File: src/rtl/sle_bank_ctrl.sv
// Bank controller for WIDTH SLE cells: round-robin write arbitration between two clients,
// sync-load init sequencing, post-write hold gap. Optional shadow check under SLE_SHADOW_EN.
module sle_bank_ctrl #(
    parameter int               WIDTH        = 8,
    parameter int               INIT_CYCLES  = 2,
    parameter int               HOLD_CYCLES  = 1,
    parameter logic [WIDTH-1:0] INIT_RST_VAL = '0
) (
    input  logic             i_clk,
    input  logic             i_rst_n,
    input  logic             i_req0,
    input  logic [WIDTH-1:0] i_data0,
    output logic             o_gnt0,
    input  logic             i_req1,
    input  logic [WIDTH-1:0] i_data1,
    output logic             o_gnt1,
    input  logic             i_init_req,
    input  logic [WIDTH-1:0] i_init_val,
    output logic             o_init_done,
    output logic             o_busy,
    output logic [WIDTH-1:0] o_sle_d,
    output logic             o_sle_en,
    output logic             o_sle_sln,
    output logic [WIDTH-1:0] o_sle_sd,
`ifdef SLE_SHADOW_EN
    input  logic [WIDTH-1:0] i_sle_q,
    output logic             o_shadow_err,
`endif
    output logic             o_sle_lat
);

    localparam int ICW = (INIT_CYCLES > 1) ? $clog2(INIT_CYCLES) : 1;
    localparam int HCW = (HOLD_CYCLES > 1) ? $clog2(HOLD_CYCLES) : 1;
    localparam logic [ICW-1:0] INIT_LOAD = ICW'(INIT_CYCLES - 1);
    localparam logic [HCW-1:0] HOLD_LOAD = (HOLD_CYCLES > 0) ? HCW'(HOLD_CYCLES - 1) : '0;

    typedef enum logic [1:0] {ST_INIT, ST_IDLE, ST_WRITE, ST_HOLD} state_t;

    state_t           r_state, w_state_nxt;
    logic [ICW-1:0]   r_init_cnt;
    logic [HCW-1:0]   r_hold_cnt;
    logic             r_rr;
    logic             w_grant, w_win, w_init_acc;
    logic [WIDTH-1:0] w_wdata;
    logic             w_sln_nxt, w_en_nxt, w_gnt0_nxt, w_gnt1_nxt, w_done_nxt, w_busy_nxt;

    assign o_sle_lat = 1'b0;
    assign w_wdata   = w_win ? i_data1 : i_data0;

    // r_rr holds the last granted requester; a tie goes to the other one
    always_comb begin
        w_state_nxt = r_state;
        w_grant     = 1'b0;
        w_win       = 1'b0;
        w_init_acc  = 1'b0;
        case (r_state)
            ST_INIT: begin
                if (r_init_cnt == '0) w_state_nxt = ST_IDLE;
            end
            ST_IDLE: begin
                if (i_init_req) begin
                    w_init_acc  = 1'b1;
                    w_state_nxt = ST_INIT;
                end else if (i_req0 || i_req1) begin
                    w_grant     = 1'b1;
                    w_win       = (i_req0 && i_req1) ? ~r_rr : i_req1;
                    w_state_nxt = ST_WRITE;
                end
            end
            ST_WRITE: begin
                w_state_nxt = (HOLD_CYCLES > 0) ? ST_HOLD : ST_IDLE;
            end
            ST_HOLD: begin
                if (i_init_req) begin
                    w_init_acc  = 1'b1;
                    w_state_nxt = ST_INIT;
                end else if (r_hold_cnt == '0) begin
                    w_state_nxt = ST_IDLE;
                end
            end
            default: w_state_nxt = ST_INIT;
        endcase
    end

    // Output values for the coming cycle, registered below
    always_comb begin
        w_sln_nxt  = (w_state_nxt != ST_INIT);
        w_en_nxt   = (w_state_nxt == ST_WRITE);
        w_gnt0_nxt = w_grant && !w_win;
        w_gnt1_nxt = w_grant && w_win;
        w_done_nxt = (r_state == ST_INIT) && (w_state_nxt == ST_IDLE);
        w_busy_nxt = (w_state_nxt != ST_IDLE);
    end

    always_ff @(posedge i_clk) begin
        if (!i_rst_n) begin
            r_state     <= ST_INIT;
            r_init_cnt  <= INIT_LOAD;
            r_hold_cnt  <= '0;
            r_rr        <= 1'b1;
            o_sle_d     <= '0;
            o_sle_sd    <= INIT_RST_VAL;
            o_sle_sln   <= 1'b0;
            o_sle_en    <= 1'b0;
            o_gnt0      <= 1'b0;
            o_gnt1      <= 1'b0;
            o_init_done <= 1'b0;
            o_busy      <= 1'b1;
        end else begin
            r_state <= w_state_nxt;
            if (w_init_acc)
                r_init_cnt <= INIT_LOAD;
            else if (r_state == ST_INIT && r_init_cnt != '0)
                r_init_cnt <= r_init_cnt - 1'b1;
            if (r_state == ST_WRITE)
                r_hold_cnt <= HOLD_LOAD;
            else if (r_state == ST_HOLD && r_hold_cnt != '0)
                r_hold_cnt <= r_hold_cnt - 1'b1;
            if (w_grant) begin
                r_rr    <= w_win;
                o_sle_d <= w_wdata;
            end
            if (w_init_acc) o_sle_sd <= i_init_val;
            o_sle_sln   <= w_sln_nxt;
            o_sle_en    <= w_en_nxt;
            o_gnt0      <= w_gnt0_nxt;
            o_gnt1      <= w_gnt1_nxt;
            o_init_done <= w_done_nxt;
            o_busy      <= w_busy_nxt;
        end
    end

`ifdef SLE_SHADOW_EN
    logic [WIDTH-1:0] r_shadow;
    logic             r_idle_prev;

    // First IDLE cycle after a write or init is skipped so the bank has settled
    always_ff @(posedge i_clk) begin
        if (!i_rst_n) begin
            r_shadow     <= INIT_RST_VAL;
            r_idle_prev  <= 1'b0;
            o_shadow_err <= 1'b0;
        end else begin
            if (w_grant)         r_shadow <= w_wdata;
            else if (w_init_acc) r_shadow <= i_init_val;
            r_idle_prev <= (r_state == ST_IDLE);
            if (w_init_acc)
                o_shadow_err <= 1'b0;
            else if (r_state == ST_IDLE && r_idle_prev && i_sle_q != r_shadow)
                o_shadow_err <= 1'b1;
        end
    end
`endif

endmodule
File: config.mk
export PLATFORM = asap7
export DESIGN_NAME = sle_bank_ctrl
export DESIGN_NICKNAME = d
export VERILOG_FILES = /design/src/rtl/sle_bank_ctrl.sv
export SDC_FILE = /design/constraint.sdc
export NUM_CORES = 1
export LEC_CHECK = 0
export ABC_CLOCK_PERIOD_IN_PS = 260
export CORE_ASPECT_RATIO = 1.4
export CORE_MARGIN = 1
export CORE_UTILIZATION = 57
export CORNER = BC
export DETAILED_ROUTE_END_ITERATION = 8
export DONT_BUFFER_PORTS = 1
export GPL_TIMING_DRIVEN = 0
export PLACE_DENSITY = 0.75
export SKIP_LAST_GASP = 1
export SLEW_MARGIN = 30
export SYNTH_ARGS = -nofsm -noshare
export SYNTH_HDL_FRONTEND = slang
export SYNTH_SLANG_ARGS = --single-unit
File: constraint.sdc
# times in ps, capacitances in fF
create_clock -name i_clk -period 260 [get_ports i_clk]
set_clock_uncertainty 15 [all_clocks]
set_input_delay 13 -clock i_clk [delete_from_list [all_inputs] [get_ports i_clk]]
set_output_delay 13 -clock i_clk [all_outputs]
set_load 5 [all_outputs]
# Word level (Yosys, flattened, before mapping)
# Index checks and enable logic that the tools add are counted.
# totals
ff_bits,27
in_bits,29
out_inout_bits,23
word_cells,51
# classes
n_addsub,2
eq_ne,6
muxes,16
bitwise_logic,2
reduce_logical,13
# op_table
op,count
two-way mux 2 bit,5
two-way mux 1 bit,9
two-way mux 8 bit,1
case mux 2 bit (4 select lines),1
"== test 2 bit, second input constant",3
logical AND 1 bit,6
OR reduction 2 bit,3
"== test 2 x 1 -> 1 bit, second input constant",2
zero test 2 bit,1
"inequality test 2 x 1 -> 1 bit, second input constant",1
NOT 1 bit,2
nonzero test 2 bit,1
"subtractor 1 bit, second input constant",2
zero test 1 bit,1
logical OR 1 bit,1

# Depth between registers and ports, before layout
# Gate-level depths: netlist (run 1).
# depth
ltp_word,7
depth_mapped,6
mapped_depth_nobuf,4

# Least setup slack after synthesis (run 1)
# Ideal clock, no wire load.
# synth_path
path_type,register to register
from,register r_state[0]
to,register o_sle_d[0]
setup_time_ps,15.0
t_arrival_ps,139.3
t_required_ps,230.0
path_slack_ps,90.7
stages_incl_launch_ff,7
path_buffers,2
period_less_slack_ps,169.3
path_cell_list,DFFHQNx1 INVx3 BUFx6f NAND2x1 BUFx3 OA21x2 OA21x2
# synth_via
elab_chain_cells,3
elab_cells_between_ends,4
classes_between,eq/ne: 1; mux: 3
# synth_lines
item,line_no,text
start: declaration,39,"state_t r_state, w_state_nxt;"
start signal: assignment,110,r_state <= w_state_nxt;
== test 2 x 1 -> 1 bit (*),56,case (r_state)
two-way mux 1 bit,56,
two-way mux 8 bit,48,assign w_wdata = w_win ? i_data1 : i_data0;
end signal: assignment,121,o_sle_d <= w_wdata;
end: declaration,21,"output logic [WIDTH-1:0] o_sle_d,"
# Every way passes the cells marked *; elsewhere a longest branch is shown, timed or not.
# A chain may end at the register's enable or synchronous reset.

# Final worst setup path (run 1)
# layout_path
from,register r_state[0]
to,register o_sle_d[2]
# Same word-level chain as after synthesis.

==> results of run 1 <==
## placed cells by master, fill, tap and decap left out, drive strengths merged
cell type / Yosys / layout
NOR2: 2 / 2
TIELO: 1 / 1
AO21: 18 / 18
INV: 29 / 29
AOI21: 1 / 1
OR2: 1 / 1
DFFHQN: 27 / 27
BUF: 12 / 83
OR3: 1 / 1
NAND2: 4 / 4
OR4: 1 / 1
OA21: 28 / 28
NOR3: 1 / 1
AND4: 9 / 9
OA211: 10 / 10
AO211: 1 / 1
OAI21: 1 / 1
AND3: 3 / 3
AND2: 3 / 3
## stage by stage
step / cell area (µm²) / cells
after floorplan: 19.06 / 153
after global placement: 20.51 / 203
after detailed placement: 20.51 / 203
after CTS: 25.62 / 273
after global routing: 25.69 / 274
final: 25.69 / 274
## worst min-delay path: stages
cell,delay [ps]
BUFx2,12
NOR2x2,7
BUFx2,13
OA21x2,16
OAI21x1,7
## power groups by stage
stage	clock, mW	sequential [mW]	combinational (mW)
after CTS	0.0675	0.194	0.166
after global placement	0	0.200	0.136
final	0.0678	0.195	0.168
after detailed placement	0	0.201	0.138
after global routing	0.0706	0.196	0.174
after floorplan	0	0.200	0.128
## how the worst min path moves through the flow
stage	end	slack, ps	depth (start not counted)
floorplan	o_sle_en	0.4	1
global placement	o_sle_en	1	1
detailed placement	o_sle_en	1	1
CTS	o_sle_en	0.4	4
global route	o_sle_sd[2]	0.7	4
finish	o_busy	2	5
## metal layers
metal / part of all wire / up-vias / global-route usage
M1: - / 652 / -
M2: 0.32 / 802 / 0.1624
M3: 0.52 / 108 / 0.1931
M4: 0.11 / 33 / 0.03619
M5: 0.053 / 0 / 0.03317
M6: 0 / 0 / 0
M7: 0 / - / 0
## timing repair
action,CTS,global route
gates resized for setup,0,0
hold buffers,66,1
endpoints found under the hold margin,27,1
## flip-flops by register name, indices dropped and copies added (netlist names)
signal,flops
o_gnt1,1
r_state,2
o_init_done,1
o_busy,1
o_sle_en,1
o_sle_sln,1
r_hold_cnt,1
o_sle_sd,8
r_init_cnt,1
o_gnt0,1
o_sle_d,8
r_rr,1
## cells by family (layout without fill, tap and decap cells)
group | count (synthesis) | count (layout) | synth area share
AOI/OAI and AO/OA | 59 | 59 | 0.3183
buffers and inverters | 41 | 112 | 0.1301
DFF | 27 | 27 | 0.4132
other | 1 | 1 | 0.002295
and+or+nand+nor | 25 | 25 | 0.1362
## final cells by class
cell class,instances,area [µm²]
buffer,12,1.137
clock buffer,4,0.2916
fill,164,7.115
inverter,29,1.341
multi-input combinational,84,8.661
sequential,27,7.873
tap,50,1.458
tie,1,0.04374
timing repair buffer,67,4.884
==> impl_metrics.ini, run 1 <==
[run_status]
status = complete, no violations

[routing]
wl_um = 419
first_pass_iters = 4
vias = 1595
drt_iter0_drc = 31
drc = 0
wl_m3_um = 216
m2_length_um = 136
wire_per_inst_um = 1.529
routed-wl-m4_um = 44
ant_nets = 0
vias_per_cell = 5.821

[sta]
fmax_mhz = 4861
setup_viol = 0
setup_slack_ps = 54.27
rsz0062_at_grt = false
finalCriticalPeriod_ps = 205.7
maxSlewHeadroom = 0.8346
tightest_slew_ps = 52.92
fin_crit_sh = 0.7913
whs_ps = 1.657
hold_viol = 0
setup_tns_ps = 0
drv_slew = 0

[job]
maxCapViolations = 0

[synth]
synth_area_leaders = DFFHQNx1 (41%), OA21x2 (15%), AO21x1 (8.3%)
synthTopCellsByCount = OA21x2 (28), DFFHQNx1 (27), INVx1 (26), AO21x1 (18), OA211x2 (10)
ys.flop_type = DFFHQNx1
synth-async-reset-ratio = 0
yosys.area.top_type = DFFHQNx1
synthDistinctLibCells = 25
avgSynthCellArea_um2 = 0.1245
synth_nets = 182
synth_top_area_frac = 0.4132
ys_seq_area_frac = 0.4132
ys_ff_latch = 27
ys.warnings.count = 1
synth_cells = 153
syn_area_um2 = 19.06
post-synth-top-count-cell = OA21x2

[critical_path]
worst-r2r-cell-count = 8
crit_type = flip-flop to flip-flop
r2r_start = r_state[0]
crit_start = r_state[0]
worstSetupStartpointType = flip-flop
worstReg2RegEnd = o_sle_d[2]
crit_fanout = 10
crit_slowest_cell = DFFHQNx1
crit_chain = INVx3, BUFx6f, NAND2x1, BUFx3, OA21x2, BUFx2, OA21x2, BUFx2
worstPathArrival_ps = 222
r2r_setup_slack_ps = 54
cp_top_family = buffers and inverters
cp_num_buf_inv = 5
critical_path_depth = 8
setup.worst_path.end = o_sle_d[2]
cp.required_ps = 276
max_stage_delay_ps = 60
cp-end-kind = flip-flop

[power]
p_comb_frac = 0.390
seqPwrFrac = 0.452
ir_drop_mv = 4.990
leakagePower_nw = 15.98
p_per_area_nw_per_um2 = 16750
p_sw_frac = 0.3324
p_clk_frac = 0.158
p_total_uw = 430.3
internal_power_uw = 287.2
p_sw_uw = 143.0

[clock_network]
postCtsSetupRepairBufs = 0
clock_sinks = 27
cts_inserted_buffers = 3
cts_root_buffer = BUFx2
cts_tree = built
htreeDepth = 1
clk_pin_slew_ps = 32
clock_path_buffers = 2
clk_latency_ps = 38

[final_layout]
layout-area-overhead-vs-synth_pct = 34.81
drive_gt1_frac = 0.5848
final_util = 0.7831
antenna_cells = 0
nNetsFinal = 254

[die]
die_w_um = 6.886
die_h_um = 8.840
coreArea_um2 = 32.81
boundaryPins = 52
initial_utilization = 0.5809
rows = 25
dieArea_um2 = 60.87

[placement]
hpwlAfterDp_um = 282.1
portBuffers = 0
gp_congestion = 0.5170
dpl_worst_slack_ps = 81.75

[global_route]
grt_pass1_vias = 1638
grt_max_degree = 15
gr-usage-all-layers = 0.08786
grt_pass1_wl_um = 693
grt_overflow = 0

[worst_hold_path]
hold_class = input port to flip-flop
min_from = i_req1
No activity file was read; power rests on OpenSTA's default activity.
==> run 2, diff against run 1 <==
--- a/config.mk
+++ b/config.mk
@@ -5,7 +5,7 @@
 export SDC_FILE = /design/constraint.sdc
 export NUM_CORES = 1
 export LEC_CHECK = 0
-export ABC_CLOCK_PERIOD_IN_PS = 260
+export ABC_CLOCK_PERIOD_IN_PS = 210
 export CORE_ASPECT_RATIO = 1.4
 export CORE_MARGIN = 1
 export CORE_UTILIZATION = 57
==> constraint.sdc (replaced) <==
# times in ps, capacitances in fF
create_clock -name i_clk -period 210 [get_ports i_clk]
set_clock_uncertainty 15 [all_clocks]
set_input_delay 10.5 -clock i_clk [delete_from_list [all_inputs] [get_ports i_clk]]
set_output_delay 10.5 -clock i_clk [all_outputs]
set_load 5 [all_outputs]
==> impl_metrics.ini, run 2 (synthesized netlist as in run 1, its figures left out) <==
[run_status]
status = complete, no violations

[clock_network]
clk_latency_ps = 38
clock_sinks = 27
cts_root_buffer = BUFx2
postCtsSetupRepairBufs = 0
clk_pin_slew_ps = 32
cts_inserted_buffers = 3
htreeDepth = 1
clock_path_buffers = 2
cts_tree = built

[global_route]
top_usage_layer = M3
gr-usage-all-layers = 0.09103
m4_usage = 0.03820
grt_overflow = 0
grtUsagem2 = 0.1671
use_m3 = 0.2019
grt_pass1_vias = 1717
grt_max_degree = 15
grt_pass1_wl_um = 722

[power]
p_per_area_nw_per_um2 = 20400
ir_drop_mv = 6.240
leakagePower_nw = 16.53

[final_layout]
nNetsFinal = 265
layout_commonest_cell = BUFx2
antenna_cells = 0
register_area_um2 = 7.888
layout-area-overhead-vs-synth_pct = 39.10
layout_common_cells = BUFx2 (88), OA21x2 (28), INVx1 (26), DFFHQNx1 (26), AO21x1 (18)
top_regs = o_sle_d x8, o_sle_sd x8, r_state x2
multi_input_area_um2 = 8.661
drive_gt1_frac = 0.6085
fill_cells = 155

[routing]
wire_per_inst_um = 1.540
m2_length_um = 139
ant_nets = 0
vias = 1664
first_pass_iters = 3
drc = 0
routed-wl-m4_um = 47
wl_m3_um = 230
wl_um = 439
drt_iter0_drc = 40
vias_per_cell = 5.839

[critical_path]
cp.required_ps = 226
worstPathArrival_ps = 216
r2r_start = r_state[0]
crit_type = flip-flop to flip-flop
cp-end-kind = flip-flop
crit_start = r_state[0]
worstSetupStartpointType = flip-flop
crit_fanout = 10

[sta]
whs_ps = 2.443
drv_slew = 0
setup_tns_ps = 0
tightest_slew_ps = 53.01
fin_crit_sh = 0.9502
hold_viol = 0
rsz0062_at_grt = false
finalCriticalPeriod_ps = 199.5
setup_viol = 0
maxSlewHeadroom = 0.8343
fmax_mhz = 5011

[placement]
hpwlAfterDp_um = 282.1
gp_congestion = 0.5170
portBuffers = 0

[worst_hold_path]
min_from = i_init_req
hold_class = input port to flip-flop

[die]
die_w_um = 6.886
dieArea_um2 = 60.87
boundaryPins = 52
coreArea_um2 = 32.81
rows = 25
die_h_um = 8.840
initial_utilization = 0.5809

[job]
maxCapViolations = 0
run 2: layer usage:
layer	vias to the layer above	part of all wire
M1	674	-
M2	845	0.32
M3	115	0.52
M4	30	0.11
M5	0	0.048
M6	0	0
M7	-	0
run 2: layout make-up:
class	instances	area share
tap	50	0.05501
sequential	27	0.2976
tie	1	0.001650
multi-input combinational	84	0.3267
inverter	29	0.05061
timing repair buffer	78	0.2145
buffer	12	0.04290
clock buffer	4	0.01100
run 2: report_power, final:
group / switching [mW] / leakage [nW] / internal (mW)
registers: 0.0105 / 4.37 / 0.231
clock network: 0.0584 / 0.174 / 0.0257
logic: 0.111 / 12.0 / 0.105
run 2: critical path, stage by stage (launching register included):
cell and delay (ps):
DFFHQNx2 57, INVx3 10, BUFx6f 17, NAND2x1 12, BUFx3 21, OA21x2 19, BUFx2 13, OA21x2 16
BUFx2 13
run 2: final timing paths:
kind           endpoint  slack (ps)  cells past startpoint
min          r_init_cnt           2                      5
min reg2reg  r_hold_cnt          29                      2
max reg2reg  o_sle_d[2]          10                      8
max          o_sle_d[2]          10                      8
run 2: through the flow:
step	total power, mW	setup slack [ps]	utilization	area [µm²]	cells
floorplan	0.4062	40.69	-	19.06	153
global placement	0.4170	33.58	0.6253	20.51	203
global route	0.5528	5.112	0.8080	26.51	285
detailed placement	0.4189	31.75	0.6253	20.51	203
finish	0.5407	10.46	0.8080	26.51	285
CTS	0.5372	9.085	0.8053	26.42	284
run 2: what timing repair did:
| action | 4_1_cts | 5_1_grt |
|---|---|---|
| endpoints found under the hold margin | 27 | 1 |
| gates resized for setup | 0 | 1 |
| endpoints found under the setup margin | 0 | 1 |
| hold buffers | 77 | 1 |
